==> config.mk <==
export PLATFORM = ihp-sg13g2
export DESIGN_NAME = key_sw_io
export DESIGN_NICKNAME = d
export VERILOG_FILES = /design/src/rtl/key_sw_io_pkg.sv /design/src/rtl/io_debounce.sv /design/src/rtl/key_sw_io.sv
export SDC_FILE = /design/constraint.sdc
export NUM_CORES = 1
export LEC_CHECK = 0
export BUFFER_PORTS_ARGS = -buffer_cell sg13g2_buf_4
export CORE_MARGIN = 20
export CORE_UTILIZATION = 57
export DETAILED_ROUTE_END_ITERATION = 10
export GPL_TIMING_DRIVEN = 0
export PLACE_DENSITY = 0.82
export SYNTH_ARGS = -nofsm -noshare
export SYNTH_HDL_FRONTEND = slang
export SYNTH_HIERARCHICAL = 1
export SYNTH_SLANG_ARGS = --single-unit
==> constraint.sdc <==
create_clock -name CLK -period 1.7 [get_ports CLK]
set_clock_uncertainty 0.2 [all_clocks]
set_input_delay 0.17 -clock CLK [delete_from_list [all_inputs] [get_ports CLK]]
set_output_delay 0.17 -clock CLK [all_outputs]
set_load 0.02 [all_outputs]
==> src/rtl/key_sw_io_pkg.sv <==
// Shared constants for the KEY/SW memory-mapped input block:
// register addresses, control-register bit positions and the window base.
package key_sw_io_pkg;

  localparam logic [15:0] WIN_BASE   = 16'hFFF0;
  localparam logic [15:0] ADDR_KDATA = 16'hFFF0;
  localparam logic [15:0] ADDR_SDATA = 16'hFFF2;
  localparam logic [15:0] ADDR_KCTRL = 16'hFFF4;
  localparam logic [15:0] ADDR_SCTRL = 16'hFFF6;

  localparam int CTRL_READY = 0;
  localparam int CTRL_OVR   = 2;
  localparam int CTRL_IE    = 8;

  // Word index inside the window, taken from ADDR[2:1].
  typedef enum logic [1:0] {
    REG_KDATA = ADDR_KDATA[2:1],
    REG_SDATA = ADDR_SDATA[2:1],
    REG_KCTRL = ADDR_KCTRL[2:1],
    REG_SCTRL = ADDR_SCTRL[2:1]
  } reg_sel_e;

  function automatic logic [15:0] ctrl_word(input logic ready, input logic ovr, input logic ie);
    logic [15:0] w;
    w = '0;
    w[CTRL_READY] = ready;
    w[CTRL_OVR]   = ovr;
    w[CTRL_IE]    = ie;
    return w;
  endfunction

endpackage

==> src/rtl/io_debounce.sv <==
// Two-flop synchronizer, stability counter and committed register for one
// group of inputs. evt is high on the edge where the committed value loads
// a new (different) value.
module io_debounce
  import key_sw_io_pkg::*;
#(
  parameter int W        = 4,
  parameter int DEBOUNCE = 100000
) (
  input  logic         clk,
  input  logic         rst,
  input  logic [W-1:0] din,
  output logic [W-1:0] q,
  output logic         evt
);

  localparam int CW = $clog2(DEBOUNCE + 1);
  localparam logic [CW-1:0] CNT_MAX = CW'(DEBOUNCE);

  logic [W-1:0]  sync1;
  logic [W-1:0]  sync2;
  logic [CW-1:0] cnt;

  // sync2 has held its value for DEBOUNCE cycles and differs from q
  assign evt = (cnt == CNT_MAX) && (sync2 != q);

  // synchronize, count stable cycles (restart on any change), commit
  always_ff @(posedge clk) begin
    if (rst) begin
      sync1 <= '0;
      sync2 <= '0;
      cnt   <= '0;
      q     <= '0;
    end else begin
      sync1 <= din;
      sync2 <= sync1;
      if (sync1 != sync2) begin
        cnt <= '0;
      end else if (cnt != CNT_MAX) begin
        cnt <= cnt + 1'b1;
      end
      if (evt) begin
        q <= sync2;
      end
    end
  end

endmodule

==> src/rtl/key_sw_io.sv <==
// Memory-mapped KEY/SW input responder at 0xFFF0-0xFFF7.
// Optional interrupt enable/output controlled by macro KEY_SW_IO_IRQ_EN.
module key_sw_io
  import key_sw_io_pkg::*;
#(
  parameter int DBITS    = 16,
  parameter int DEBOUNCE = 100000,
  parameter int NKEYS    = 4,
  parameter int NSW      = 10
) (
  input  logic             CLK,
  input  logic             RESET,
  input  logic [DBITS-1:0] ADDR,
  input  logic             RE,
  input  logic             WE,
  input  logic [DBITS-1:0] DIN,
  output logic [DBITS-1:0] DOUT,
  output logic             SEL,
  input  logic [NKEYS-1:0] KEY_N,
  input  logic [NSW-1:0]   SW,
  output logic             IRQ
);

  localparam logic [DBITS-4:0] WIN_TAG = (DBITS-3)'(WIN_BASE >> 3);

  logic [NKEYS-1:0] key_q;
  logic             key_evt;
  logic [NSW-1:0]   sw_q;
  logic             sw_evt;

  logic k_ready, k_ovr, k_ie;
  logic s_ready, s_ovr, s_ie;

  reg_sel_e reg_idx;
  logic     rd_kdata, rd_sdata, wr_kctrl, wr_sctrl;
  logic     unused_bits;

  io_debounce #(.W(NKEYS), .DEBOUNCE(DEBOUNCE)) u_key_db (
    .clk (CLK),
    .rst (RESET),
    .din (~KEY_N),
    .q   (key_q),
    .evt (key_evt)
  );

  io_debounce #(.W(NSW), .DEBOUNCE(DEBOUNCE)) u_sw_db (
    .clk (CLK),
    .rst (RESET),
    .din (SW),
    .q   (sw_q),
    .evt (sw_evt)
  );

  assign reg_idx  = reg_sel_e'(ADDR[2:1]);
  assign SEL      = (ADDR[DBITS-1:3] == WIN_TAG);
  assign rd_kdata = RE & SEL & (reg_idx == REG_KDATA);
  assign rd_sdata = RE & SEL & (reg_idx == REG_SDATA);
  assign wr_kctrl = WE & SEL & (reg_idx == REG_KCTRL);
  assign wr_sctrl = WE & SEL & (reg_idx == REG_SCTRL);

  // DIN carries only the Overrun/IE bits we care about; ADDR[0] is a byte lane
  assign unused_bits = ^{DIN, ADDR[0]};

  // Ready/Overrun for both groups; a DATA read on the event edge
  // consumes the old value, so it neither clears Ready nor flags overrun
  always_ff @(posedge CLK) begin
    if (RESET) begin
      k_ready <= 1'b0;
      k_ovr   <= 1'b0;
      s_ready <= 1'b0;
      s_ovr   <= 1'b0;
    end else begin
      if (key_evt) begin
        k_ready <= 1'b1;
      end else if (rd_kdata) begin
        k_ready <= 1'b0;
      end
      if (key_evt && k_ready && !rd_kdata) begin
        k_ovr <= 1'b1;
      end else if (wr_kctrl && !DIN[CTRL_OVR]) begin
        k_ovr <= 1'b0;
      end

      if (sw_evt) begin
        s_ready <= 1'b1;
      end else if (rd_sdata) begin
        s_ready <= 1'b0;
      end
      if (sw_evt && s_ready && !rd_sdata) begin
        s_ovr <= 1'b1;
      end else if (wr_sctrl && !DIN[CTRL_OVR]) begin
        s_ovr <= 1'b0;
      end
    end
  end

`ifdef KEY_SW_IO_IRQ_EN
  logic irq_q;

  // interrupt enables written from DIN[8] on CTRL stores
  always_ff @(posedge CLK) begin
    if (RESET) begin
      k_ie <= 1'b0;
      s_ie <= 1'b0;
    end else begin
      if (wr_kctrl) k_ie <= DIN[CTRL_IE];
      if (wr_sctrl) s_ie <= DIN[CTRL_IE];
    end
  end

  // registered interrupt request, one cycle behind Ready&IE
  always_ff @(posedge CLK) begin
    if (RESET) begin
      irq_q <= 1'b0;
    end else begin
      irq_q <= (k_ready & k_ie) | (s_ready & s_ie);
    end
  end

  assign IRQ = irq_q;
`else
  assign k_ie = 1'b0;
  assign s_ie = 1'b0;
  assign IRQ  = 1'b0;
`endif

  // zero-latency read mux; zero outside the window
  always_comb begin
    DOUT = '0;
    if (SEL) begin
      case (reg_idx)
        REG_KDATA: DOUT = DBITS'(key_q);
        REG_SDATA: DOUT = DBITS'(sw_q);
        REG_KCTRL: DOUT = DBITS'(ctrl_word(k_ready, k_ovr, k_ie));
        REG_SCTRL: DOUT = DBITS'(ctrl_word(s_ready, s_ovr, s_ie));
        default:   DOUT = '0;
      endcase
    end
  end

endmodule

## After elaboration in Yosys (flattened, before gate mapping)

Cells that the tools add are included.

| cells by class | value |
|---|---|
| add/sub/neg operators | 2 |
| muxes and demuxes | 10 |
| reductions and logical operators | 18 |
| bitwise operators | 7 |
| equality and inequality tests | 12 |

Operators by type and width:

| cell | count |
|---|---|
| 16-bit case mux with 4 select lines | 1 |
| 17-bit by 1-bit adder with 17-bit output, second input constant | 2 |
| 17-bit == test, second input constant | 2 |
| 17-bit inequality test, second input constant | 2 |
| 10-bit inequality test | 2 |
| 16-bit 2-to-1 mux | 1 |
| 13-bit == test, second input constant | 1 |
| 1-bit logical AND | 8 |
| 1-bit 2-to-1 mux | 8 |
| 4-bit inequality test | 2 |
| 2-bit nonzero test | 4 |
| 1-bit bitwise AND | 6 |
| 2-bit == test, second input constant | 2 |
| 4-bit inverter | 1 |
| 2-bit OR reduction | 2 |
| 1-bit zero test | 3 |
| 2-bit by 1-bit == test with 1-bit output, second input constant | 1 |
| 2-bit zero test | 1 |

| storage, ports and cells | value |
|---|---|
| output and inout port bits | 18 |
| register bits after elaboration | 80 |

## Logic depth before layout (Yosys ltp)

Gate-level depths: netlist of run 1.

| depth | value |
|---|---|
| depth after elaboration | 6 |
| mapped depth | 7 |

## Hierarchy

The synthesis of run 1 kept the hierarchy.

By module, submodules not included:

| module | times used | cells an instance | area an instance (um^2) | sequential area each (um^2) |
|---|---|---|---|---|
| io_debounce at u_sw_db | 1 | 199 | 3899.1 | 2302.5 |
| io_debounce at u_key_db | 1 | 136 | 2552.9 | 1420.7 |
| key_sw_io | 1 | 65 | 782.0 | 196.0 |

## Least setup slack after synthesis of run 1

No wires, ideal clock.

| timing | value |
|---|---|
| path kind | input to output |
| start | input port ADDR[6] |
| end | output port DOUT[1] |
| arrival | 1003 ps |
| stages on the path | 5 |
| required time | 1330 ps |
| buffers on the path | 1 |
| setup slack | 327 ps |
| cell sequence | and4_1 > nand4_1 > or3_2 > buf_4 > nor3_1 |

| on the way | value |
|---|---|
| longest elaborated chain between the ends | 2 |

Ends and longest elaborated chain:

| element | RTL line | source |
|---|---|---|
| from (decl) | key_sw_io.sv:13 | `input logic [DBITS-1:0] ADDR,` |
| 13-bit == test | key_sw_io.sv:55 | `assign SEL = (ADDR[DBITS-1:3] == WIN_TAG);` |
| 16-bit 2-to-1 mux | key_sw_io.sv:130 | `if (SEL) begin` |
| to (decl) | key_sw_io.sv:17 | `output logic [DBITS-1:0] DOUT,` |

Every way passes these cells.

## Final worst setup path of run 1

| timing | value |
|---|---|
| start | input port RESET |
| end | register u_key_db.cnt[10] |

| on the way | value |
|---|---|
| longest elaborated chain between the ends | 1 |

Ends and longest elaborated chain:

| element | RTL line | source |
|---|---|---|
| from (decl) | key_sw_io.sv:12 | `input logic RESET,` |
| 2-bit OR reduction (no line) | - |  |
| to (signal assigned) | io_debounce.sv:40 | `cnt <= cnt + 1'b1;` |
| to (decl) | io_debounce.sv:22 | `logic [CW-1:0] cnt;` |

Every way passes these cells.
A chain may end at the register's enable or synchronous reset.

==> results of run 1 <==
==> synthesized netlist by cell type <==
cell	count
a21o_1	1
a21oi_1	14
and2_1	11
and3_1	2
and4_1	7
and4_2	1
buf_1	18
buf_2	3
buf_4	3
buf_8	2
dfrbpq_1	80
inv_1	17
mux2_1	4
mux4_1	2
nand2_1	13
nand2b_1	3
nand3_1	20
nand4_1	17
nor2_1	32
nor2b_1	42
nor3_1	10
nor4_1	13
nor4_2	1
o21ai_1	17
or2_1	1
or2_2	1
or3_1	1
or3_2	1
tiehi	3
tielo	1
xnor2_1	24
xor2_1	35
==> where the power goes <==
group	switching [mW]	internal, mW	total (mW)
Clock	0.463	0.709	1.17
Combinational	0.0938	0.112	0.206
Sequential	0.0190	2.58	2.60
==> how the worst max path moves through the flow <==
stage            start               end  slack, ps  cells past startpoint
6_report         RESET  u_key_db/cnt[10]        110                     10
5_1_grt          RESET  u_key_db/cnt[10]         30                     10
4_1_cts          RESET  u_key_db/cnt[11]          8                     10
3_5_place_dp     RESET  u_key_db/cnt[11]         50                      9
3_3_place_gp   ADDR[6]           DOUT[1]        200                      7
2_1_floorplan  ADDR[6]           DOUT[1]        330                      5
==> sequential cells by signal, summed over array words and instances, names as in the netlist <==
register,count
s_ready,1
u_sw_db/sync2,10
u_key_db/sync1,4
u_key_db/sync2,4
k_ready,1
u_key_db/q,4
u_sw_db/cnt,17
u_key_db/cnt,17
k_ovr,1
s_ovr,1
u_sw_db/q,10
u_sw_db/sync1,10
==> metrics by stage <==
stage	power, mW	utilization, %
final	3.97	75.2
after global routing	4.07	75.2
after CTS	3.98	75.1
after detailed placement	2.79	69.4
after global placement	2.78	68.7
after floorplan	2.72	-
==> worst max-delay path, stage by stage <==
cell and delay, ps:
dlygate4sd3_1 360, buf_4 80, buf_1 140, buf_2 150
nor2_1 70, nand4_1 150, buf_2 160, buf_1 110
buf_2 130, nor2_1 70
==> final cells by class <==
type                            count  share of cell area (%)
Sequential cell                    80                    42.3
Multi-Input combinational cell    273                    31.9
Timing Repair Buffer               73                    11.0
Tie cell                           87                    6.82
Clock buffer                       17                    4.23
Buffer                             26                    2.72
Inverter                           17                   0.999
==> metal layers <==
metal	track usage, %	vias to the layer above	routed length (µm)
Metal5	0	-	0
Metal4	0.0978	0	382
Metal3	10.0	86	4580
Metal2	19.5	1253	6910
Metal1	-	1665	-
==> repair_timing <==
action	in CTS	in global routing
hold buffers	19	0
resized for setup	0	6
setup endpoints to repair	0	11
endpoints found under the hold margin	20	0
==> cell families after synthesis <==
group           Yosys count  synth area share [%]
simple gates            176                  22.7
flops                    80                  54.2
xor+xnor                 59                  11.8
buf+inv                  43                  4.72
compound gates           32                  4.06
mux                       6                  2.06
other cells               4                 0.401
==> results.ini, run 1 <==
[floorplanning]
placeableCoreArea_mm2=0.0123
die-area_mm2=0.0233
fp-row-count=29
die-height_um=153
die_w_um=153
start_util_pct=58.8
tap-cell-count=0
pin_count=68

[detailed_routing]
vias_per_cell=5.24
wl_um=11900
final_antenna_net_count=0
post_drt_wl_per_cell_um=20.7
drt_iter0_drc=205
firstDrtPassIters=4
via_count=3004
drcViolationCount=0

[sta]
max-slew-margin-rel_pct=87.6
finalCritPeriodShare_pct=93.4
setup_tns_ps=0
tightestPinTransition_ps=312
fin_crit_ps=1590
worst_hold_slack_ps=39.2
drv_fanout=1
report.final.slew_viol_count=0
timing.final.ws_setup_ps=113
setup-violations-final=0
fmax_mhz=630
rsz0062_at_grt=no
hold_viol_final=0

[critical_path]
reg2reg_slack_ps=120
critPathKind=input pin to register
arrival_ps=1600
crit_path_start_kind=input pin
end_kind=register
worstPathRequired_ps=1710
reg2reg_to=u_sw_db/q[6]
r2r_start=u_sw_db/sync2[2]
reg2reg_depth=7
crit_fanout=8

[final_layout]
finalNonFillerCells=573
fillers=505
drive_above_1_share_pct=13.6
seq_area_mm2=0.00392
multiInputGateArea_mm2=0.00296
nNetsFinal=625
n_antenna_cell=0
final_cell_mix=dfrbpq_1, tiehi, buf_4
area_delta_synth_final_pct=28.0
stdcell_area_mm2=0.00926

[hold_path]
whs_path_depth=5
holdCritPathClass=input pin to register
whs_endpoint=k_ready
hp-start=ADDR[2]

[clocking]
clock-sinks=80
clock-root-buffer=buf_4
cts_setup_buffers=0
cts_max_path_buffers=2
numCtsBuffers=17
clk_pin_slew_worst_paths_ps=30
cts_tree=built
cts.htree.levels=4
insertion_delay_ps=340

[logic_synthesis]
syn_inst=400
synth.distinct_cells=32
synth_area_leaders=dfrbpq_1, xor2_1, nor2b_1
synth-seq-cells=80
yosysSeqAreaShare_pct=54.2
avgSynthCellArea_um2=18.1
synth_largest_area_cell=dfrbpq_1
synth_area_mm2=0.00723
ys_warn_count=5
yosysTopAreaCellShare_pct=54.2

[grt]
antenna_found_initial=0
grt_max_degree=17
grt_pass1_wl_um=19100
grt.overflow.total=0
grt_pass1_vias=3031
grt_usage_pct=7.11

[power_and_ir_drop]
power-per-cell-area_mw_per_mm2=429
p_leak_nw=252
peakVddDrop_mv=19.4

[placement]
dp_hpwl_um=9220
dp_cells=537
port_buffers=43
gp_congestion=0.518
dpl_cell_area_mm2=0.00854
dpl_worst_slack_ps=48.3

[job]
maxCapViolations=0

[outcome]
status=finished with violations
violations=max-fanout violations

Power figures use the tool's default switching activity.
==> run 2, diff against run 1 <==
--- a/config.mk
+++ b/config.mk
@@ -7,10 +7,11 @@
 export LEC_CHECK = 0
 export BUFFER_PORTS_ARGS = -buffer_cell sg13g2_buf_4
 export CORE_MARGIN = 20
-export CORE_UTILIZATION = 57
+export CORE_UTILIZATION = 58
 export DETAILED_ROUTE_END_ITERATION = 10
 export GPL_TIMING_DRIVEN = 0
-export PLACE_DENSITY = 0.82
+export HOLD_SLACK_MARGIN = 0.15
+export PLACE_DENSITY = 0.83
 export SYNTH_ARGS = -nofsm -noshare
 export SYNTH_HDL_FRONTEND = slang
 export SYNTH_HIERARCHICAL = 1
==> constraint.sdc (replaced) <==
create_clock -name CLK -period 2 [get_ports CLK]
set_clock_uncertainty 0.2 [all_clocks]
set_input_delay 0.2 -clock CLK [delete_from_list [all_inputs] [get_ports CLK]]
set_output_delay 0.2 -clock CLK [all_outputs]
set_load 0.02 [all_outputs]
==> results.ini, run 2 (synthesized netlist as in run 1, its figures left out) <==
[detailed_routing]
via_count=3377  ; was 3004
drcViolationCount=0  ; unchanged
final_antenna_net_count=0  ; unchanged
vias_per_cell=5.54  ; was 5.24
firstDrtPassIters=4  ; unchanged
wl_um=14100  ; was 11900 µm
drt_iter0_drc=214  ; was 205
post_drt_wl_per_cell_um=23.0  ; was 20.7 µm

[hold_path]
holdCritPathClass=register to register  ; was input pin to register

[clocking]
numCtsBuffers=17  ; unchanged
cts.htree.levels=4  ; unchanged
cts_max_path_buffers=2  ; unchanged
clock-sinks=80  ; unchanged
cts_tree=built  ; unchanged
cts_setup_buffers=0  ; unchanged
insertion_delay_ps=330  ; was 340 ps
clk_pin_slew_worst_paths_ps=30  ; about the same
clock-root-buffer=buf_4  ; unchanged

[sta]
rsz0062_at_grt=no  ; unchanged
setup-violations-final=0  ; unchanged
report.final.slew_viol_count=0  ; unchanged
worst_hold_slack_ps=158  ; was 39.2 ps
setup_tns_ps=0  ; unchanged
fmax_mhz=529
hold_viol_final=0  ; unchanged
max-slew-margin-rel_pct=83.5  ; was 87.6%
fin_crit_ps=1890
drv_fanout=1  ; unchanged
tightestPinTransition_ps=413  ; was 312 ps
finalCritPeriodShare_pct=94.4

[floorplanning]
placeableCoreArea_mm2=0.0118  ; was 0.0123 mm²
die-area_mm2=0.0230  ; was 0.0233 mm²
pin_count=68  ; unchanged
tap-cell-count=0  ; unchanged
die-height_um=152  ; was 153 µm
fp-row-count=28  ; was 29
die_w_um=152  ; was 153 µm
start_util_pct=61.4  ; was 58.8%

[grt]
grt.overflow.total=0  ; unchanged
grt_usage_pct=8.40  ; was 7.11%
grt_pass1_vias=3385  ; was 3031
grt_pass1_wl_um=21900  ; was 19100 µm
antenna_found_initial=0  ; unchanged
grt_max_degree=17  ; unchanged

[critical_path]
arrival_ps=1910  ; was 1600 ps
worstPathRequired_ps=2020  ; was 1710 ps
end_kind=register  ; unchanged
crit_path_start_kind=register  ; was input pin
critPathKind=register to register  ; was input pin to register
crit_fanout=8  ; unchanged

[job]
maxCapViolations=0  ; unchanged

[placement]
gp_congestion=0.530  ; was 0.518
dp_hpwl_um=8810  ; was 9220 µm
port_buffers=43  ; unchanged

[final_layout]
n_antenna_cell=0  ; unchanged
final_cell_mix=dfrbpq_1, tiehi, dlygate4sd3_1  ; was dfrbpq_1, tiehi, buf_4
drive_above_1_share_pct=12.6  ; was 13.6%
top_regs=u_key_db/cnt (17), u_sw_db/cnt (17)  ; unchanged
nNetsFinal=662  ; was 625
area_delta_synth_final_pct=36.5  ; was 28.0%

[power_and_ir_drop]
finalPower_mw=3.41  ; was 3.97 mW
power-per-cell-area_mw_per_mm2=345  ; was 429 mW/mm²
p_leak_nw=200  ; was 252 nW
peakVddDrop_mv=6.27  ; was 19.4 mV

[outcome]
status=finished with violations  ; unchanged
violations=max-fanout violations  ; unchanged

==> run 2: final timing paths <==
kind,start,endpoint,slack [ps],cells after the start
min,u_sw_db/cnt[12],u_sw_db/cnt[12],160,2
max reg2reg,u_sw_db/sync2[6],s_ovr,110,9
min reg2reg,u_sw_db/cnt[12],u_sw_db/cnt[12],160,2
max,u_sw_db/sync2[6],s_ovr,110,9
==> run 2: stage by stage <==
step           instances  setup WS [ps]  area [µm²]  utilization [%]
2_1_floorplan        483            567        7840                -
3_3_place_gp         526            443        8460             71.8
3_5_place_dp         537            296        8540             72.5
4_1_cts              611           13.2        9860             83.7
5_1_grt              610           47.7        9880             83.8
6_report             610            111        9880             83.8
==> run 2: where the power goes <==
group	switching (mW)	total, mW	internal [mW]
Sequential	0.0162	2.21	2.19
Combinational	0.0885	0.202	0.113
Clock	0.400	1.00	0.603
Total	0.505	3.41	2.91
==> run 2: layout make-up <==
cell class	instances	area (µm²)
tie	87	631
clock buffer	17	392
multi-input combinational	273	2970
buffer	26	249
fill	410	1910
sequential	80	3920
timing repair buffer	110	1620
inverter	17	92.5
==> run 2: worst max-delay path: stages, from the launching register on <==
cell	delay, ps
dfrbpq_1	210
xor2_1	110
nor4_1	230
and4_1	240
buf_4	110
buf_2	140
nor2_2	60
nand2b_1	50
o21ai_1	50
dlygate4sd3_1	370
==> run 2: repair_timing <==
action | CTS | global route
resized for setup | 0 | 5
hold endpoints to repair | 49 | 0
setup endpoints to repair | 0 | 1
hold buffers | 57 | 0
==> run 2: routing by layer <==
metal / wire (µm) / GRT usage (%) / share of wire [%]
Metal4: 551 / 0.553 / 3.9
Metal5: 5 / 0 / 0.036
Metal3: 5330 / 11.3 / 38
Metal2: 8160 / 23.4 / 58
